[src/rtl/otter_intr_pkg.sv]
// Shared encodings for the OTTER multi-source interrupt controller.
package otter_intr_pkg;

   typedef enum logic [1:0] {
      ST_IDLE    = 2'd0,
      ST_REQ     = 2'd1,
      ST_SERVICE = 2'd2
   } intr_state_t;

   localparam logic [1:0] REG_ENABLE  = 2'd0;
   localparam logic [1:0] REG_PENDING = 2'd1;
   localparam logic [1:0] REG_EDGE    = 2'd2;
   localparam logic [1:0] REG_CLAIM   = 2'd3;

   localparam int CLAIM_VALID_BIT = 31;

endpackage

[src/rtl/intr_sync_edge.sv]
// Per-source synchroniser with one history flop for rising-edge detection.
module intr_sync_edge #(
   parameter int SYNC_STAGES = 2
) (
   input  logic clk,
   input  logic RST,
   input  logic src,
   output logic s,
   output logic rise
);

   logic [SYNC_STAGES-1:0] sync_q;
   logic                   prev_q;

   // Shift the asynchronous line through the synchroniser and keep last sample.
   always_ff @(posedge clk) begin
      if (RST) begin
         sync_q <= '0;
         prev_q <= 1'b0;
      end else begin
         sync_q <= {sync_q[SYNC_STAGES-2:0], src};
         prev_q <= sync_q[SYNC_STAGES-1];
      end
   end

   assign s    = sync_q[SYNC_STAGES-1];
   assign rise = sync_q[SYNC_STAGES-1] & ~prev_q;

endmodule

[src/rtl/otter_intr_ctrl.sv]
// Prioritised multi-source interrupt controller feeding the OTTER CU_FSM.
module otter_intr_ctrl
   import otter_intr_pkg::*;
#(
   parameter int NUM_SRC     = 8,
   parameter int SYNC_STAGES = 2,
   parameter int ID_W        = (NUM_SRC > 1) ? $clog2(NUM_SRC) : 1
) (
   input  logic               clk,
   input  logic               RST,
   input  logic [NUM_SRC-1:0] src,
   input  logic               mie,
   input  logic               intr_taken,
   input  logic               mret_exec,
   input  logic               reg_sel,
   input  logic               reg_wr,
   input  logic [1:0]         reg_addr,
   input  logic [31:0]        reg_wdata,
   output logic [31:0]        reg_rdata,
   output logic               intr,
   output logic [ID_W-1:0]    claim_id,
   output logic               claim_valid
);

   logic [NUM_SRC-1:0] s_vec;
   logic [NUM_SRC-1:0] rise_vec;
   logic [NUM_SRC-1:0] pend_q;
   logic [NUM_SRC-1:0] pend_d;
   logic [NUM_SRC-1:0] enable_q;
   logic [NUM_SRC-1:0] edge_q;
   logic [NUM_SRC-1:0] req;
   logic [NUM_SRC-1:0] w1c_mask;
   logic [NUM_SRC-1:0] edge_off_mask;
   logic [NUM_SRC-1:0] mret_mask;
   logic [NUM_SRC-1:0] wdata_src;
   logic [ID_W-1:0]    win_id;
   logic               wr_en;
   intr_state_t        state_q;

   // Upper write-data bits are architecturally ignored.
   logic unused_wdata_bits;
   assign unused_wdata_bits = ^reg_wdata;

   function automatic logic [31:0] zext_src(input logic [NUM_SRC-1:0] v);
      logic [31:0] r;
      r = '0;
      r[NUM_SRC-1:0] = v;
      return r;
   endfunction

   for (genvar g = 0; g < NUM_SRC; g++) begin : g_src
      intr_sync_edge #(
         .SYNC_STAGES(SYNC_STAGES)
      ) u_sync (
         .clk  (clk),
         .RST  (RST),
         .src  (src[g]),
         .s    (s_vec[g]),
         .rise (rise_vec[g])
      );
   end

   assign wr_en     = reg_sel & reg_wr;
   assign wdata_src = reg_wdata[NUM_SRC-1:0];
   assign req       = pend_q & enable_q;

   // Fixed-priority encoder: lowest set request index wins.
   always_comb begin
      win_id = '0;
      for (int i = NUM_SRC - 1; i >= 0; i--) begin
         if (req[i]) win_id = ID_W'(i);
      end
   end

   // Next pending: level sources track s, edge sources latch rises; a rise beats any clear.
   always_comb begin
      w1c_mask      = (wr_en && reg_addr == REG_PENDING) ? wdata_src : '0;
      edge_off_mask = (wr_en && reg_addr == REG_EDGE) ? (edge_q & ~wdata_src) : '0;
      mret_mask     = '0;
      if (state_q == ST_SERVICE && mret_exec && edge_q[claim_id]) mret_mask[claim_id] = 1'b1;
      pend_d = '0;
      for (int i = 0; i < NUM_SRC; i++) begin
         if (edge_q[i])
            pend_d[i] = (pend_q[i] & ~w1c_mask[i] & ~edge_off_mask[i] & ~mret_mask[i]) | rise_vec[i];
         else
            pend_d[i] = s_vec[i];
      end
   end

   // Pending register update.
   always_ff @(posedge clk) begin
      if (RST) pend_q <= '0;
      else     pend_q <= pend_d;
   end

   // Software-writable ENABLE and EDGE registers.
   always_ff @(posedge clk) begin
      if (RST) begin
         enable_q <= '0;
         edge_q   <= '0;
      end else if (wr_en) begin
         if (reg_addr == REG_ENABLE) enable_q <= wdata_src;
         if (reg_addr == REG_EDGE)   edge_q   <= wdata_src;
      end
   end

   // Request/claim FSM with registered outputs to CU_FSM.
   always_ff @(posedge clk) begin
      if (RST) begin
         state_q     <= ST_IDLE;
         intr        <= 1'b0;
         claim_valid <= 1'b0;
         claim_id    <= '0;
      end else begin
         case (state_q)
            ST_IDLE: begin
               if (mie && |req) begin
                  state_q <= ST_REQ;
                  intr    <= 1'b1;
               end
            end
            ST_REQ: begin
               if (intr_taken) begin
                  claim_id    <= win_id;
                  claim_valid <= 1'b1;
                  intr        <= 1'b0;
                  state_q     <= ST_SERVICE;
               end else if (!(|req) || !mie) begin
                  intr    <= 1'b0;
                  state_q <= ST_IDLE;
               end
            end
            ST_SERVICE: begin
               if (mret_exec) begin
                  claim_valid <= 1'b0;
                  state_q     <= ST_IDLE;
               end
            end
            default: begin
               state_q     <= ST_IDLE;
               intr        <= 1'b0;
               claim_valid <= 1'b0;
            end
         endcase
      end
   end

   // Combinational register read mux; zero when not selected.
   always_comb begin
      reg_rdata = '0;
      if (reg_sel) begin
         case (reg_addr)
            REG_ENABLE:  reg_rdata = zext_src(enable_q);
            REG_PENDING: reg_rdata = zext_src(pend_q);
            REG_EDGE:    reg_rdata = zext_src(edge_q);
            default: begin
               reg_rdata[ID_W-1:0]       = claim_id;
               reg_rdata[CLAIM_VALID_BIT] = claim_valid;
            end
         endcase
      end
   end

endmodule

[config.mk]
export PLATFORM = ihp-sg13g2
export DESIGN_NAME = otter_intr_ctrl
export DESIGN_NICKNAME = d
export VERILOG_FILES = /design/src/rtl/otter_intr_pkg.sv /design/src/rtl/intr_sync_edge.sv /design/src/rtl/otter_intr_ctrl.sv
export SDC_FILE = /design/constraint.sdc
export NUM_CORES = 1
export LEC_CHECK = 0
export ABC_CLOCK_PERIOD_IN_PS = 800
export BUFFER_PORTS_ARGS = -buffer_cell sg13g2_buf_2
export CAP_MARGIN = 20
export CORE_MARGIN = 24
export CORE_UTILIZATION = 49
export CTS_BUF_LIST = sg13g2_buf_8
export CTS_CLUSTER_DIAMETER = 30
export CTS_CLUSTER_SIZE = 8
export DETAILED_ROUTE_END_ITERATION = 8
export PLACE_DENSITY = 0.79
export RECOVER_POWER = 100
export SLEW_MARGIN = 30
export SYNTH_ARGS = -nofsm -noshare
export SYNTH_HDL_FRONTEND = slang
export SYNTH_SLANG_ARGS = --single-unit
[constraint.sdc]
create_clock -name clk -period 0.8 [get_ports clk]
set_input_delay 0.04 -clock clk [delete_from_list [all_inputs] [get_ports clk]]
set_output_delay 0.04 -clock clk [all_outputs]
set_load 0.005 [all_outputs]
[ihp-sg13g2_excerpts/config.mk]
# From ihp-sg13g2/config.mk (excerpt)
# A value set with ?= is a default, which the design's own settings replace.
export DONT_USE_CELLS += \
sg13g2_lgcp_1 \
sg13g2_sighold \
sg13g2_slgcp_1 \
sg13g2_dfrbp_2
export IO_PLACER_V ?= Metal2
export IO_PLACER_H ?= Metal3
export CORE_MARGIN ?= 17.5
export PLACE_DENSITY ?= 0.65
export MIN_ROUTING_LAYER    ?= Metal2
export MAX_ROUTING_LAYER    ?= Metal5
[ihp-sg13g2_excerpts/tech.lef]
# From ihp-sg13g2/lef/sg13g2_tech.lef (excerpt)
LAYER Metal1
  TYPE ROUTING ;
  DIRECTION HORIZONTAL ;
  PITCH 0.42 ;
  WIDTH 0.16 ;
END Metal1
LAYER Metal2
  TYPE ROUTING ;
  DIRECTION VERTICAL ;
  PITCH 0.48 ;
  WIDTH 0.20 ;
END Metal2
LAYER Metal3
  TYPE ROUTING ;
  DIRECTION HORIZONTAL ;
  PITCH 0.42 ;
  WIDTH 0.20 ;
END Metal3
LAYER Metal4
  TYPE ROUTING ;
  DIRECTION VERTICAL ;
  PITCH 0.48 ;
  WIDTH 0.20 ;
END Metal4
LAYER Metal5
  TYPE ROUTING ;
  DIRECTION HORIZONTAL ;
  PITCH 0.42 ;
  WIDTH 0.20 ;
END Metal5
# From ihp-sg13g2/lef/sg13g2_stdcell.lef (excerpt)
SITE CoreSite
  CLASS CORE ;
  SIZE 0.48 BY 3.78 ;
END CoreSite
[ihp-sg13g2_excerpts/setRC.tcl]
# From ihp-sg13g2/setRC.tcl (excerpt)
# kohm/um and pF/um, for estimates until the routed wires are extracted.
set_layer_rc -layer Metal2 -resistance 2.53519E-03 -capacitance 1.69121E-04
set_layer_rc -layer Metal3 -resistance 1.54329E-03 -capacitance 1.82832E-04
set_layer_rc -layer Metal4 -resistance 6.31424E-04 -capacitance 1.66454E-04
set_layer_rc -layer Metal5 -resistance 6.84051E-04 -capacitance 8.57431E-05
set_wire_rc -signal -resistance 2.07259E-03 -capacitance 1.73072E-04
set_wire_rc -clock -resistance 2.48603E-03 -capacitance 1.44812E-04
[ihp-sg13g2_excerpts/cells.lib]
/* Parts of the Liberty data used for synthesis and timing (excerpt, values as in the source). It
   holds, for a selection of cell families, the type with the most instances after synthesis of run
   1. It also covers part of the worst setup path after layout of run 1. Delay tables are given for
   some arcs of that path, cut to the rows and columns near its slews and loads. Of an arc's
   conditions, only those that set its delay on the path are kept. The other tables are samples, cut
   to their first index points. Other cells, attributes and tables are omitted. */
/* ihp-sg13g2/lib/sg13g2_stdcell_typ_1p20V_25C.lib */
library (sg13g2_stdcell_typ_1p20V_25C) {
  delay_model : table_lookup;
  capacitive_load_unit (1,pf);
  leakage_power_unit : "1pW";
  time_unit : "1ns";
  voltage_unit : "1V";
  nom_temperature : 25;
  nom_voltage : 1.2;
  operating_conditions (sg13g2_stdcell_typ_1p20V_25C) {
    process : 1;
    temperature : 25;
    voltage : 1.2;
  }
  power_lut_template (POWER_7x7ds1) {
    variable_1 : input_transition_time;
    variable_2 : total_output_net_capacitance;
  }
  lu_table_template (TIMING_DELAY_7x7ds1) {
    variable_1 : input_net_transition;
    variable_2 : total_output_net_capacitance;
  }
  power_lut_template (passive_POWER_7x1ds1) {
    variable_1 : input_transition_time;
  }
  cell (sg13g2_a21o_1) {
    area : 12.7008;
    pin (X) {
      direction : "output";
      function : "((A1*A2)+B1)";
      timing () {
        related_pin : "A1";
        timing_sense : positive_unate;
        timing_type : combinational;
        when : "!B1";
        cell_rise (TIMING_DELAY_7x7ds1) {
          index_1 ("0.0186, 0.0966");
          index_2 ("0.001, 0.0234");
          values ( \
            "0.0807687, 0.15146", \
            "0.116643, 0.187459" \
          );
        }
      }
    }
    pin (A1) {
      direction : "input";
      capacitance : 0.00271758;
    }
    pin (A2) {
      direction : "input";
      capacitance : 0.00280734;
    }
    pin (B1) {
      direction : "input";
      capacitance : 0.00263163;
    }
  }
  cell (sg13g2_a21oi_1) {
    area : 9.072;
    cell_leakage_power : 114.477;
    pin (Y) {
      direction : "output";
      function : "!((A1*A2)+B1)";
    }
    pin (A1) {
      direction : "input";
      capacitance : 0.00301392;
    }
    pin (A2) {
      direction : "input";
      capacitance : 0.00304949;
    }
    pin (B1) {
      direction : "input";
      capacitance : 0.00287829;
    }
  }
  cell (sg13g2_buf_1) {
    area : 7.2576;
    cell_leakage_power : 110.317;
    pin (X) {
      direction : "output";
      function : "A";
    }
    pin (A) {
      direction : "input";
      capacitance : 0.00226339;
    }
  }
  cell (sg13g2_dfrbpq_1) {
    area : 48.9888;
    cell_leakage_power : 510.516;
    pin (Q) {
      direction : "output";
      function : "IQ";
    }
    pin (CLK) {
      direction : "input";
      capacitance : 0.00276968;
      internal_power () {
        rise_power (passive_POWER_7x1ds1) {
          index_1 ("0.0186, 0.0966, 0.174");
          values ( \
            "0.0110468, 0.0106605, 0.0106869" \
          );
        }
      }
    }
    pin (D) {
      direction : "input";
      capacitance : 0.00141962;
    }
    pin (RESET_B) {
      direction : "input";
      capacitance : 0.00508666;
    }
    ff (IQ,IQN) {
      clear : "RESET_B'";
      clocked_on : "CLK";
      next_state : "D";
    }
  }
  cell (sg13g2_dfrbpq_2) {
    area : 50.8032;
    pin (Q) {
      direction : "output";
      function : "IQ";
      timing () {
        related_pin : "CLK";
        timing_sense : non_unate;
        timing_type : rising_edge;
        cell_rise (TIMING_DELAY_7x7ds1) {
          index_1 ("0.0186, 0.0966");
          index_2 ("0.001, 0.0468, 0.078");
          values ( \
            "0.167479, 0.239245, 0.282804", \
            "0.205028, 0.276785, 0.320311" \
          );
        }
      }
    }
    pin (CLK) {
      direction : "input";
      capacitance : 0.00277906;
    }
    pin (D) {
      direction : "input";
      capacitance : 0.00142328;
    }
    pin (RESET_B) {
      direction : "input";
      capacitance : 0.00513072;
    }
    ff (IQ,IQN) {
      clear : "RESET_B'";
      clocked_on : "CLK";
      next_state : "D";
    }
  }
  cell (sg13g2_mux2_2) {
    area : 19.9584;
    pin (X) {
      direction : "output";
      function : "(!S*A0)+(S*A1)";
      timing () {
        related_pin : "S";
        timing_sense : negative_unate;
        timing_type : combinational;
        when : "(A0 * !A1)";
        cell_fall (TIMING_DELAY_7x7ds1) {
          index_1 ("0.0186, 0.0966");
          index_2 ("0.001, 0.0468, 0.078");
          values ( \
            "0.15996, 0.238554, 0.27659", \
            "0.193317, 0.272163, 0.310003" \
          );
        }
      }
    }
    pin (A0) {
      direction : "input";
      capacitance : 0.00277208;
    }
    pin (A1) {
      direction : "input";
      capacitance : 0.00287527;
    }
    pin (S) {
      direction : "input";
      capacitance : 0.00504218;
    }
  }
  cell (sg13g2_mux4_1) {
    area : 38.1024;
    pin (X) {
      direction : "output";
      function : "(A0*(!S0*!S1))+(A1*(S0*!S1))+(A2*(!S0*S1))+(A3*(S0*S1))";
      timing () {
        related_pin : "A3";
        timing_sense : positive_unate;
        timing_type : combinational;
        cell_fall (TIMING_DELAY_7x7ds1) {
          index_1 ("0.0186, 0.0966, 0.174");
          index_2 ("0.001, 0.0234");
          values ( \
            "0.171646, 0.252591", \
            "0.202228, 0.283032", \
            "0.227146, 0.308496" \
          );
        }
      }
    }
    pin (A0) {
      direction : "input";
      capacitance : 0.0027824;
    }
    pin (A1) {
      direction : "input";
      capacitance : 0.00275974;
    }
    pin (A2) {
      direction : "input";
      capacitance : 0.00278105;
    }
    pin (A3) {
      direction : "input";
      capacitance : 0.00284281;
    }
    pin (S0) {
      direction : "input";
      capacitance : 0.00824878;
    }
    pin (S1) {
      direction : "input";
      capacitance : 0.00501805;
    }
  }
  cell (sg13g2_nand2_1) {
    area : 7.2576;
    cell_leakage_power : 81.2456;
    pin (Y) {
      direction : "output";
      function : "!(A*B)";
      internal_power () {
        related_pin : "B";
        rise_power (POWER_7x7ds1) {
          index_1 ("0.0186, 0.0966");
          index_2 ("0.001, 0.0234, 0.039");
          values ( \
            "0.00191815, 0.00206323, 0.00203896", \
            "0.00176814, 0.00192937, 0.00193448" \
          );
        }
      }
    }
    pin (A) {
      direction : "input";
      capacitance : 0.00288593;
    }
    pin (B) {
      direction : "input";
      capacitance : 0.00297812;
    }
  }
  cell (sg13g2_nand3_1) {
    area : 9.072;
    pin (Y) {
      direction : "output";
      function : "!(A*B*C)";
      timing () {
        related_pin : "A";
        timing_sense : negative_unate;
        timing_type : combinational;
        cell_rise (TIMING_DELAY_7x7ds1) {
          index_1 ("0.0186, 0.0966, 0.174");
          index_2 ("0.001, 0.0234");
          values ( \
            "0.0256186, 0.0893872", \
            "0.0492942, 0.132368", \
            "0.0610425, 0.166523" \
          );
        }
      }
    }
    pin (A) {
      direction : "input";
      capacitance : 0.00287977;
    }
    pin (B) {
      direction : "input";
      capacitance : 0.00300949;
    }
    pin (C) {
      direction : "input";
      capacitance : 0.00297917;
    }
  }
  cell (sg13g2_nor2b_1) {
    area : 9.072;
    cell_leakage_power : 130.258;
    pin (Y) {
      direction : "output";
      function : "!(A+!B_N)";
    }
    pin (A) {
      direction : "input";
      capacitance : 0.00292348;
    }
    pin (B_N) {
      direction : "input";
      capacitance : 0.00226593;
    }
  }
}
Yosys cells after proc, flatten, opt, wreduce, memory -nomap -nowiden
Cells that the tools add are included.
{ "classes": {"n_shift": 0, "n_mul": 0, "n_lt_le_gt_ge": 2, "n_mux": 39, "addsub": 0, "div": 0, "bitwise_logic": 78, "n_eq_ne": 8, "n_reduce_logical": 19} }
{ "op_table": {"columns": ["cell", "n"], "rows": [
  ["$not A1 Y1", 34],
  ["$and A1 B1 Y1", 33],
  ["$mux W32", 1],
  ["$mux W3", 8],
  ["$mux W8", 3],
  ["$and A8 B8 Y8", 2],
  ["$mux W1", 16],
  ["$pmux W5 S3", 1],
  ["$pmux W3 S3", 1],
  ["$reduce_and A3 Y1", 3],
  ["$mux W2", 4],
  ["$not A8 Y8", 1],
  ["$or A1 B1 Y1", 8],
  ["$reduce_or A8 Y1", 1],
  ["$logic_and A1 B1 Y1", 6],
  ["$ne A2 B2 Y1 const B", 3],
  ["$pmux W1 S3", 2],
  ["$pmux W2 S3", 1],
  ["$reduce_and A2 Y1", 3],
  ["$eq A2 B1 Y1 const B", 2],
  ["$eq A2 B2 Y1 const B", 2],
  ["$logic_not A2 Y1", 2],
  ["$lt A3 B4 Y1 const B", 1],
  ["$bmux W1 S3", 1],
  ["6 further kinds", 7]
]} }
{ "word_totals": {"elab_cells": 169, "output_inout_bits": 37, "latch_bits": 0, "register_bits": 55, "n_memories": 0, "ram_bits": 0, "romBits": 0} }

Depth between registers and ports, before layout
Gate-level depths: netlist of run 1.
{ "logic_depth": {"depth_word": 9, "depth_mapped": 6, "mapped_depth_nobuf": 4} }

By module
A second synthesis of run 1 with hierarchy kept.
{ "unflattened": {"hier_cells": 309, "area_unflattened_um2": 5441.0} }
{ "modules_own_cells": {"columns": ["mod", "instances", "cells_per_inst", "area_per_inst_um2"], "rows": [
  ["otter_intr_ctrl", 1, 245, 3858.9],
  ["intr_sync_edge", 8, 8, 197.8]
]} }

Least setup slack after synthesis of run 1
No wires, ideal clock.
{ "synth_timing": {"path_type": "reg-to-reg", "start": "register claim_id[1]", "end": "register pend_q[5]", "required_ps": 683, "t_arrival_ps": 803, "setup_slack_ps": -120, "setup_time_ps": 117, "stages_incl_launch_ff": 5, "cell_sequence": "dfrbpq_1 mux2_2 mux4_1 nand4_1 a21o_1"} }
{ "synth_between": {"elab_chain_len": 9, "elab_cells_between_ends": 13, "cone_classes": "2 x order compare; 6 x mux; 3 x bitwise; 2 x reduce/logical"} }
{ "synth_rtl": {"columns": ["element", "line", "text"], "rows": [
  ["from (decl)", "otter_intr_ctrl.sv:21", "output logic [ID_W-1:0] claim_id,"],
  ["from (signal assigned)", "otter_intr_ctrl.sv:124", "claim_id <= win_id;"],
  ["$lt A3 B4 Y1 (implied by the code) or $ge A3 B1 Y1 (tied branches)", "otter_intr_ctrl.sv:80", "if (state_q == ST_SERVICE && mret_exec && edge_q[claim_id]) mret_mask[claim_id] = 1'b1;"],
  ["$logic_and A1 B1 Y1 (implied by the code)", "otter_intr_ctrl.sv:80", null],
  ["$mux W1 (implied by the code)", "otter_intr_ctrl.sv:80", null],
  ["$demux W1 S3", "otter_intr_ctrl.sv:80", null],
  ["$mux W8 *", "otter_intr_ctrl.sv:80", null],
  ["$not A1 Y1 *", "otter_intr_ctrl.sv:84", "pend_d[i] = (pend_q[i] & ~w1c_mask[i] & ~edge_off_mask[i] & ~mret_mask[i]) | rise_vec[i];"],
  ["$and A1 B1 Y1 *", "otter_intr_ctrl.sv:84", null],
  ["$or A1 B1 Y1 *", "otter_intr_ctrl.sv:84", null],
  ["$mux W1 *", "otter_intr_ctrl.sv:83", "if (edge_q[i])"],
  ["to (signal assigned)", "otter_intr_ctrl.sv:93", "else pend_q <= pend_d;"],
  ["to (decl)", "otter_intr_ctrl.sv:27", "logic [NUM_SRC-1:0] pend_q;"]
]} }
Every way passes the cells marked *; elsewhere a longest branch is shown, timed or not. The select of a mux whose other input is x is not followed.
A chain may end at the register's enable or synchronous reset.

Worst setup path in the final report of run 1
{ "layout_timing": {"start": "register claim_id[1]", "end": "register pend_q[3]"} }
Same word-level chain as after synthesis.

The excerpt's cells in the synthesized netlist of run 1
{ "synth_cells_by_type": {"columns": ["cell_type", "n", "area_um2"], "rows": [
  ["dfrbpq_1", 55, 2694.4],
  ["nand2_1", 49, 355.6],
  ["nor2b_1", 31, 281.2],
  ["buf_1", 27, 196.0],
  ["a21oi_1", 24, 217.7],
  ["a21o_1", 9, 114.3],
  ["nand3_1", 6, 54.4],
  ["mux4_1", 5, 190.5],
  ["mux2_2", 2, 39.9],
  ["other types (22)", 118, 1173.5],
  ["total", 326, 5317.6]
]} }

Worst setup path after layout of run 1, arc by arc
With extracted wires. A load is pins plus wire; the timer also models wire resistance, so a delay can differ from the table's value at that load.
{ "layout_launch": {"path_type": "reg-to-reg", "launch_clk_at_ns": 0.1729} }
{ "layout_arcs": {"columns": ["cell_type", "pins", "edge_in_out", "input_wire_delay_ns", "in_slew_ns", "fanout", "load_pF", "arc_delay_ns"], "rows": [
  ["dfrbpq_2", "CLK->Q", "rise->rise", 0.0000, 0.0318, 3, 0.0193, 0.2024],
  ["mux2_2", "S->X", "rise->fall", 0.0004, 0.0516, 2, 0.0072, 0.1847],
  ["mux4_1", "A3->X", "fall->fall", 0.0000, 0.0424, 4, 0.0190, 0.2459],
  ["nand3_1", "A->Y", "fall->rise", 0.0004, 0.0904, 1, 0.0102, 0.0810],
  ["a21o_1", "A1->X", "rise->rise", 0.0001, 0.0652, 1, 0.0035, 0.1101]
]} }
{ "layout_capture": {"t_arrival_ns": 0.9979, "required_ns": 0.8606, "setup_slack_ns": -0.1373} }

==> out/qor.yml, run 1 <==
synth-seq-cells: 55
cts_buffer_depth: 2
place.gp.congestion: 0.531
layout-drive-gt1-share_pct: 21.4
final.setup.tns_ns: -1.47
ys_seq_area_share_pct: 50.7
nNetsFinal: 549
die_area_sq_um: 23200
overflow: 0
pin_count: 86
r2r_slack_ns: -0.14
p_leak_uw: 0.239
seqCellArea_sq_um: 2720
vias: 2800
slew_viol_final: 0
final_util_pct: 68.8
fp.dieH_microns: 152
holdPathEnd: "g_src[5].u_sync.sync_q[0]$_SDFF_PP0_"
coreArea_sq_um: 10200
syn-instance-count: 326
total_power_uw: 5740
holdPathStages: 2
grt_start_max_net_pins: 9
endpoint_kind: "flip-flop"
critPathLaunchType: "flip-flop"
synth_ff_type: "dfrbpq_1"
gr-usage-metal3_pct: 10.1
vdd_drop_max_v: 0.0321
clock-sinks: 55
grt_usage_pct: 6.78
yosysUniqueCellTypes: 31
clk_pin_slew_ns: 0.03
io_buffers: 38
n_antenna_cell: 0
place_hpwl_mm: 9.03
use_metal2_pct: 17.7
drc: 0
dp_cells: 467
synth_top_area_share_pct: 50.7
avgSynthCellArea_sq_um: 16.3
path_cells: "mux2_2 > mux4_1 > nand3_1 > a21o_1"
worst-slew-pin-transition_ns: 0.217
grt.metal4_usage_pct: 0.213
initial_utilization_pct: 51.9
std_cell_rows: 26
synth_warnings: 1
dr.pass1.iters: 5
r2r_end: "pend_q[3]$_SDFF_PP0_"
period_share_pct: 117
worstRegToRegCells: 4
fillers: 504
wl_per_cell_microns: 23.8
crit_fanout: 4
required_ns: 0.86
synth_top_area_cell: "dfrbpq_1"
multiInputGateArea_sq_um: 2220
timing.hold.ws_ns: 0.0135
taps: 0
fanout_violations: 0
power_density_nw_per_um2: 815
rsz0062_at_grt: "true"
drtIter0Drc: 282
status: "finished with violations"
cts_tree: "done"
wl_mm: 12.0
htreeDepth: 3
violations: "setup timing"
area_growth_pct: 32.5
synth_area_leaders: "dfrbpq_1 51%, nand2_1 6.7%, nor2b_1 5.3%, a21oi_1 4.1%, buf_1 3.7%"
worstReg2RegStart: "claim_id[1]$_SDFFE_PP0P_"
viasPerCell: 5.54
slowest_stage: "mux4_1"
synth_area_sq_um: 5320
hold_viol_final: 0
synth-simple-area-share_pct: 24.6
insertion_delay_ns: 0.17
min_period_ns: 0.937
die_x_microns: 152
grt_pass1_wl_mm: 17.9
finalNonFillerCells: 505
grt_most_used_layer: "Metal2"
skew_ns: 0.00326
synth.most_common_cell: "dfrbpq_1"
max_freq_mhz: 1070
antenna_found_initial: 0
max_stage_delay_ns: 0.25
synth_mux_area_share_pct: 6.04
ant_nets: 0
hp-start: "src[5]"
cp_data_arrival_time_ns: 1.00
max_slew_margin_pct: 91.4
cts_buffers: 9
final.setup.worst_slack_ns: -0.137
grt_pass1_vias: 2788
synth_comb_area_leader: "simple AND/OR/NAND/NOR gates"
clockRootBuffer: "buf_8"
cap_violations: 0
worstSetupPathType: "flip-flop to flip-flop"
hold_class: "primary input to flip-flop"
setup_violations: 19
yosys-top-cells-count: "55 x dfrbpq_1, 49 x nand2_1, 31 x nor2b_1, 27 x buf_1, 24 x a21oi_1"
synth-compound-area-share_pct: 10.6
synth_xor_area_share_pct: 0
[cells in the final DEF (no fill, tap or decap)]
| cell | Yosys | final |
|---|---|---|
| a21o_1 | 9 | 9 |
| a21oi_1 | 24 | 22 |
| a21oi_2 | 0 | 2 |
| a221oi_1 | 1 | 1 |
| a22oi_1 | 10 | 10 |
| and2_1 | 12 | 12 |
| and4_1 | 1 | 1 |
| buf_1 | 27 | 53 |
| buf_2 | 6 | 59 |
| buf_4 | 3 | 1 |
| buf_8 | 2 | 20 |
| dfrbpq_1 | 55 | 41 |
| dfrbpq_2 | 0 | 14 |
| dlygate4sd3_1 | 0 | 1 |
| inv_1 | 12 | 18 |
| inv_2 | 1 | 2 |
| mux2_1 | 5 | 5 |
| mux2_2 | 2 | 2 |
| mux4_1 | 5 | 5 |
| nand2_1 | 49 | 47 |
| nand2_2 | 1 | 3 |
| nand2b_1 | 5 | 5 |
| nand3_1 | 6 | 6 |
| nand3b_1 | 4 | 4 |
| nand4_1 | 4 | 4 |
| nor2_1 | 7 | 4 |
| nor2_2 | 2 | 5 |
| nor2b_1 | 31 | 31 |
| nor3_1 | 17 | 17 |
| nor4_1 | 10 | 10 |
| o21ai_1 | 12 | 12 |
| or2_1 | 1 | 1 |
| tiehi | 1 | 55 |
| tielo | 1 | 23 |
[how the worst max path moves through the flow]
stage | cells past startpoint | startpoint | to | slack, ns
6_report | 4 | claim_id[1]$_SDFFE_PP0P_ | pend_q[3]$_SDFF_PP0_ | -0.14
2_1_floorplan | 4 | claim_id[1]$_SDFFE_PP0P_ | pend_q[5]$_SDFF_PP0_ | -0.06
4_1_cts | 4 | claim_id[1]$_SDFFE_PP0P_ | pend_q[3]$_SDFF_PP0_ | -0.12
3_5_place_dp | 4 | claim_id[1]$_SDFFE_PP0P_ | pend_q[4]$_SDFF_PP0_ | -0.11
5_1_grt | 4 | claim_id[1]$_SDFFE_PP0P_ | pend_q[3]$_SDFF_PP0_ | -0.17
3_3_place_gp | 4 | claim_id[1]$_SDFFE_PP0P_ | pend_q[2]$_SDFF_PP0_ | -0.07
[cells by family after synthesis]
group	after synthesis
simple gates	150
other cells	2
compound gates	56
mux	12
buf+inv	51
flops	55
[power by group]
| part | total [uW] | switching (uW) | internal, uW |
|---|---|---|---|
| logic | 377 | 205 | 172 |
| clock network | 1540 | 681 | 856 |
| registers | 3830 | 22.1 | 3810 |
[per-layer routing]
layer	wire, microns	vias to the layer above
Metal5	38	-
Metal3	4940	161
Metal2	6160	1209
Metal1	-	1418
Metal4	866	12
[registers in the layout, summed over array words and instances, names as in the netlist]
name                 count
claim_id                 3
claim_valid              1
edge_q                   8
enable_q                 8
g_src.u_sync.prev_q      8
g_src.u_sync.sync_q     16
intr                     1
pend_q                   8
state_q                  2
[worst max-delay path, delay by kind of cell (launching register included)]
kind,cells,cell delay (ns)
AOI/OAI and AO/OA,1,0.11
and+or+nand+nor,1,0.08
DFF,1,0.20
muxes,2,0.43
[layout make-up]
type                            instances  area share [%]
Timing Repair Buffer                  125            17.2
Sequential cell                        55            38.6
Clock inverter                          7           0.541
Inverter                               13            1.06
Multi-Input combinational cell        218            31.6
Tie cell                               78            8.04
Clock buffer                            9            3.01
[timing repair]
action	CTS	global route
setup buffers	12	9
pin swaps	9	7
endpoints found under the setup margin	21	22
endpoints found under the hold margin	0	1
resized for setup	23	27
hold buffers	0	1
[through the flow]
| stage | setup WS (ns) | cell area [sq um] |
|---|---|---|
| after detailed placement | -0.108 | 6440 |
| final | -0.137 | 7050 |
| after CTS | -0.121 | 6870 |
| after floorplan | -0.0632 | 5870 |
| after global routing | -0.169 | 7050 |
| after global placement | -0.0713 | 6440 |
No activity file was read; power rests on OpenSTA's default activity.
==> run 2, diff against run 1 <==
--- a/config.mk
+++ b/config.mk
@@ -8,13 +8,15 @@
 export ABC_CLOCK_PERIOD_IN_PS = 800
 export BUFFER_PORTS_ARGS = -buffer_cell sg13g2_buf_2
 export CAP_MARGIN = 20
+export CELL_PAD_IN_SITES_DETAIL_PLACEMENT = 0
+export CELL_PAD_IN_SITES_GLOBAL_PLACEMENT = 1
 export CORE_MARGIN = 24
-export CORE_UTILIZATION = 49
+export CORE_UTILIZATION = 39
 export CTS_BUF_LIST = sg13g2_buf_8
 export CTS_CLUSTER_DIAMETER = 30
 export CTS_CLUSTER_SIZE = 8
 export DETAILED_ROUTE_END_ITERATION = 8
-export PLACE_DENSITY = 0.79
+export PLACE_DENSITY = 0.8
 export RECOVER_POWER = 100
 export SLEW_MARGIN = 30
 export SYNTH_ARGS = -nofsm -noshare
==> run 2 against run 1 <==
The flow still finishes with violations (setup timing). Clock power hardly changed. Die area is 17% higher. Worst hold slack hardly changed. Non-clock buffer count is 5 higher. Utilization is 15 points lower. Worst setup slack better by 0.00093 ns. Sequential share of layout area is 0.17 points lower. Combinational power is 1% higher. Count of clock-buffer cells in the layout stayed put. Largest power group unchanged.
==> out/qor.yml, run 2 (synthesized netlist as in run 1, its figures left out) <==
wl_mm: 11.3
final_common_cell: "buf_1"
timing.hold.ws_ns: 0.0137
grt_start_max_net_pins: 9
critPathTopFamily: "multiplexers"
min_period_ns: 0.936
max_slew_margin_pct: 91.9
dr_wl_metal3_mm: 4.98
nNetsFinal: 554
setup_violations: 19
cts_tree: "done"
worstReg2RegStart: "claim_id[1]$_SDFFE_PP0P_"
cts_buffer_depth: 2
r2r_slack_ns: -0.14
dp_cells: 476
required_ns: 0.86
ant_nets: 0
violations: "setup timing"
slew_viol_final: 0
worstRegToRegCells: 4
hold_class: "primary input to flip-flop"
initial_utilization_pct: 40.2
wl_metal4_microns: 518
pin_count: 86
place.gp.congestion: 0.507
die_area_sq_um: 27100
antenna_found_initial: 0
taps: 0
place_hpwl_mm: 9.19
path_cells: "mux2_2 > mux4_1 > nand3_1 > a21o_1"
fp.dieH_microns: 165
metal2_length_mm: 5.84
drc: 0
crit_fanout: 4
cts_buffers: 9
final.setup.tns_ns: -1.56
overflow: 0
drtIter0Drc: 199
total_power_uw: 5740
r2r_end: "pend_q[1]$_SDFF_PP0_"
period_share_pct: 117
crit_path_start: "claim_id[1]$_SDFFE_PP0P_"
slowest_stage: "mux4_1"
htreeDepth: 3
fanout_violations: 0
largest-register: "g_src.u_sync.sync_q"
clock-sinks: 55
p_leak_uw: 0.418
critPathCapture: "pend_q[1]$_SDFF_PP0_"
dr.pass1.iters: 4
max_stage_delay_ns: 0.25
final.setup.worst_slack_ns: -0.136
finalNonFillerCells: 510
cp_data_arrival_time_ns: 0.99
io_buffers: 38
viasPerCell: 5.25
worst-slew-pin-transition_ns: 0.204
path_depth: 4
fillers: 775
clockRootBuffer: "buf_8"
power_density_nw_per_um2: 813
worstSetupPathType: "flip-flop to flip-flop"
grt_usage_pct: 5.76
clk_pin_slew_ns: 0.03
rsz0062_at_grt: "true"
hp-start: "src[6]"
vdd_drop_max_v: 0.00668
multiInputGateArea_sq_um: 2210
seqCellArea_sq_um: 2710
insertion_delay_ns: 0.18
n_antenna_cell: 0
grt_pass1_vias: 2702
max_freq_mhz: 1070
layout-drive-gt1-share_pct: 18.2
grt_pass1_wl_mm: 17.5
vias: 2678
critPathLaunchType: "flip-flop"
endpoint_kind: "flip-flop"
cp.buffers_inverters: 0
largest_register_ffs: 16
final_util_pct: 53.4
area_growth_pct: 32.7
status: "finished with violations"
hold_viol_final: 0
die_x_microns: 165
cap_violations: 0
std_cell_rows: 30
layout_common_cells: "65 x buf_1, 55 x tiehi, 51 x buf_2"
wl_per_cell_microns: 22.2
coreArea_sq_um: 13200
skew_ns: 0.00321
-- run 2: worst min-delay path by stage --
| stage | endpoint | slack, ns | cells past startpoint |
|---|---|---|---|
| 3_5_place_dp | g_src[6].u_sync.sync_q[0]$_SDFF_PP0_ | 0.20 | 2 |
| 3_3_place_gp | g_src[6].u_sync.sync_q[0]$_SDFF_PP0_ | 0.19 | 2 |
| 5_1_grt | g_src[6].u_sync.sync_q[0]$_SDFF_PP0_ | 0.00008 | 2 |
| 4_1_cts | g_src[6].u_sync.sync_q[0]$_SDFF_PP0_ | 0.002 | 2 |
| 2_1_floorplan | g_src[0].u_sync.prev_q$_SDFF_PP0_ | 0.10 | 1 |
| 6_report | g_src[6].u_sync.sync_q[0]$_SDFF_PP0_ | 0.01 | 2 |
-- run 2: layer usage --
metal | GRT usage [%] | part of all wire, %
Metal2 | 14.5 | 52
Metal3 | 8.96 | 44
Metal4 | 0.169 | 4.6
Metal5 | 0 | 0
-- run 2: final cells by class --
| type | count | share of cell area [%] |
|---|---|---|
| Timing Repair Buffer | 130 | 17.6 |
| Multi-Input combinational cell | 218 | 31.4 |
| Tie cell | 78 | 8.02 |
| Clock buffer | 9 | 3.01 |
| Sequential cell | 55 | 38.4 |
| Inverter | 13 | 1.05 |
| Clock inverter | 7 | 0.540 |
-- run 2: what timing repair did --
action,in CTS,in global routing
gates resized for setup,27,12
endpoints found under the hold margin,0,2
setup endpoints to repair,22,23
setup buffers,9,7
hold buffers,0,2
pin swaps,8,5
-- run 2: power breakdown --
part	switching, uW	internal, uW
Clock	678	856
Combinational	205	177
Sequential	18.2	3810
-- run 2: through the flow --
| stage | area (sq um) | setup slack (ns) |
|---|---|---|
| floorplan | 5870 | -0.0632 |
| global placement | 6570 | -0.104 |
| detailed placement | 6570 | -0.112 |
| CTS | 6980 | -0.137 |
| global route | 7060 | -0.177 |
| finish | 7060 | -0.136 |
==> run 3, diff against run 2 <==
--- a/config.mk
+++ b/config.mk
@@ -16,7 +16,7 @@
 export CTS_CLUSTER_DIAMETER = 30
 export CTS_CLUSTER_SIZE = 8
 export DETAILED_ROUTE_END_ITERATION = 8
-export PLACE_DENSITY = 0.8
+export PLACE_DENSITY = 0.84
 export RECOVER_POWER = 100
 export SLEW_MARGIN = 30
 export SYNTH_ARGS = -nofsm -noshare
==> run 3 against run 2 <==
The flow still finishes with violations (setup timing). Cell count grew 1.6%. Sequential share of layout area shrank 1.2 points. Largest cell class unchanged. Power increased by 0.48%. Worst setup slack worse by 0.013 ns. Cell area increased by 3.4%. Sequential cell count unchanged. Utilization increased by 1.8 points. First-iteration DRC count decreased by 1.5%. Critical path depth stayed put. Clock power is essentially flat.
==> out/qor.yml, run 3 (synthesized netlist as in run 1, its figures left out) <==
status: "finished with violations"
violations: "setup timing"
final_common_cell: "buf_1"
rsz0062_at_grt: "true"
largest-register: "g_src.u_sync.sync_q"
wl_per_cell_microns: 23.2
vdd_drop_max_v: 0.0168
final_util_pct: 55.2
grt_pass1_vias: 2837
drtIter0Drc: 196
setup_violations: 21
coreArea_sq_um: 13200
timing.hold.ws_ns: 0.0174
fp.dieH_microns: 165
taps: 0
p_leak_uw: 0.410
path_cells: "mux2_2 > mux4_1 > nand3_1 > a21o_1"
crit_fanout: 4
final.setup.tns_ns: -1.63
layout-drive-gt1-share_pct: 21.6
overflow: 0
hold_class: "primary input to flip-flop"
dr.pass1.iters: 4
place_hpwl_mm: 9.32
largest_register_ffs: 16
insertion_delay_ns: 0.18
antenna_found_initial: 0
final.setup.worst_slack_ns: -0.149
p_comb_share_pct: 7.1
layout_common_cells: "59 x buf_1, 55 x tiehi, 54 x buf_2"
critPathTopFamily: "multiplexers"
cap_violations: 0
worst-slew-pin-transition_ns: 0.214
cts_buffers: 9
slowest_stage: "mux4_1"
grt_start_max_net_pins: 9
vias: 2769
grt_pass1_wl_mm: 18.2
power_density_nw_per_um2: 790
place.gp.congestion: 0.503
skew_ns: 0.00299
swShare_pct: 15.8
grt_usage_pct: 6.07
cts_buffer_depth: 2
wl_metal4_microns: 587
clockRootBuffer: "buf_8"
internal_power_uw: 4860
dr_wl_metal3_mm: 5.36
postPlaceCellArea_sq_um: 6540
cts_tree: "done"
area_growth_pct: 37.3
required_ns: 0.86
drc: 0
endpoint_kind: "flip-flop"
worstSetupPathType: "flip-flop to flip-flop"
power_switching_uw: 909
metal2_length_mm: 6.08
viasPerCell: 5.35
wl_mm: 12.0
clk_pin_slew_ns: 0.03
r2r_slack_ns: -0.15
hold_viol_final: 0
seqPwrFrac_pct: 66.4
slew_viol_final: 0
fanout_violations: 0
htreeDepth: 3
ant_nets: 0
io_buffers: 38
min_period_ns: 0.949
cp_data_arrival_time_ns: 1.01
max_freq_mhz: 1050
cp.buffers_inverters: 0
die_area_sq_um: 27100
initial_utilization_pct: 40.2
die_x_microns: 165
critPathLaunchType: "flip-flop"
max_stage_delay_ns: 0.23
period_share_pct: 119
std_cell_rows: 30
n_antenna_cell: 0
max_slew_margin_pct: 91.5
clock_power_share_pct: 26.6
dp_slack_ns: -0.119
nNetsFinal: 562
stdcell_area_sq_um: 7300
pin_count: 86
clock-sinks: 55
run 3: cell types whose count changed in the layout (fill, tap and decap cells not counted), sizes merged:
cell | previous run | this run
buf | 137 | 142
dlygate4sd3 | 2 | 5
run 3: worst paths after layout:
check,cells after the start,start,end
worst min register to register,1,g_src[3].u_sync.sync_q[0]$_SDFF_PP0_,g_src[3].u_sync.sync_q[1]$_SDFF_PP0_
worst max register to register,4,claim_id[1]$_SDFFE_PP0P_,pend_q[3]$_SDFF_PP0_
worst max-delay path,4,claim_id[1]$_SDFFE_PP0P_,pend_q[3]$_SDFF_PP0_
worst min-delay path,2,src[7],g_src[7].u_sync.sync_q[0]$_SDFF_PP0_
run 3: per-layer routing:
layer	GRT usage, %	vias to the layer above	part of all wire, %
Metal1	-	1445	-
Metal2	15.1	1223	51
Metal3	9.64	101	45
Metal4	0.135	0	4.9
Metal5	0	-	0
run 3: cell type report:
type | count | area, sq um
Multi-Input combinational cell | 218 | 2250
Clock buffer | 9 | 212
Tie cell | 78 | 566
Timing Repair Buffer | 138 | 1440
Fill cell | 756 | 5930
Sequential cell | 55 | 2720
Inverter | 13 | 74.4
Clock inverter | 7 | 38.1
run 3: power by group through the flow:
stage	Combinational (uW)	Sequential [uW]	Clock (uW)
final	407	3830	1530
after global routing	454	3830	1680
after CTS	381	3820	1580
after detailed placement	362	3860	0
after global placement	355	3860	0
after floorplan	223	3860	0
run 3: stage by stage:
step | power (uW) | std cells
floorplan | 4080 | 402
global placement | 4210 | 475
detailed placement | 4220 | 475
CTS | 5780 | 507
global route | 5960 | 518
finish | 5770 | 518
run 3: timing repair:
action / CTS / global route
gates resized for setup: 35 / 22
setup endpoints to repair: 21 / 23
hold buffers: 2 / 3
pin swaps: 12 / 7
setup buffers: 14 / 9
hold endpoints to repair: 2 / 3
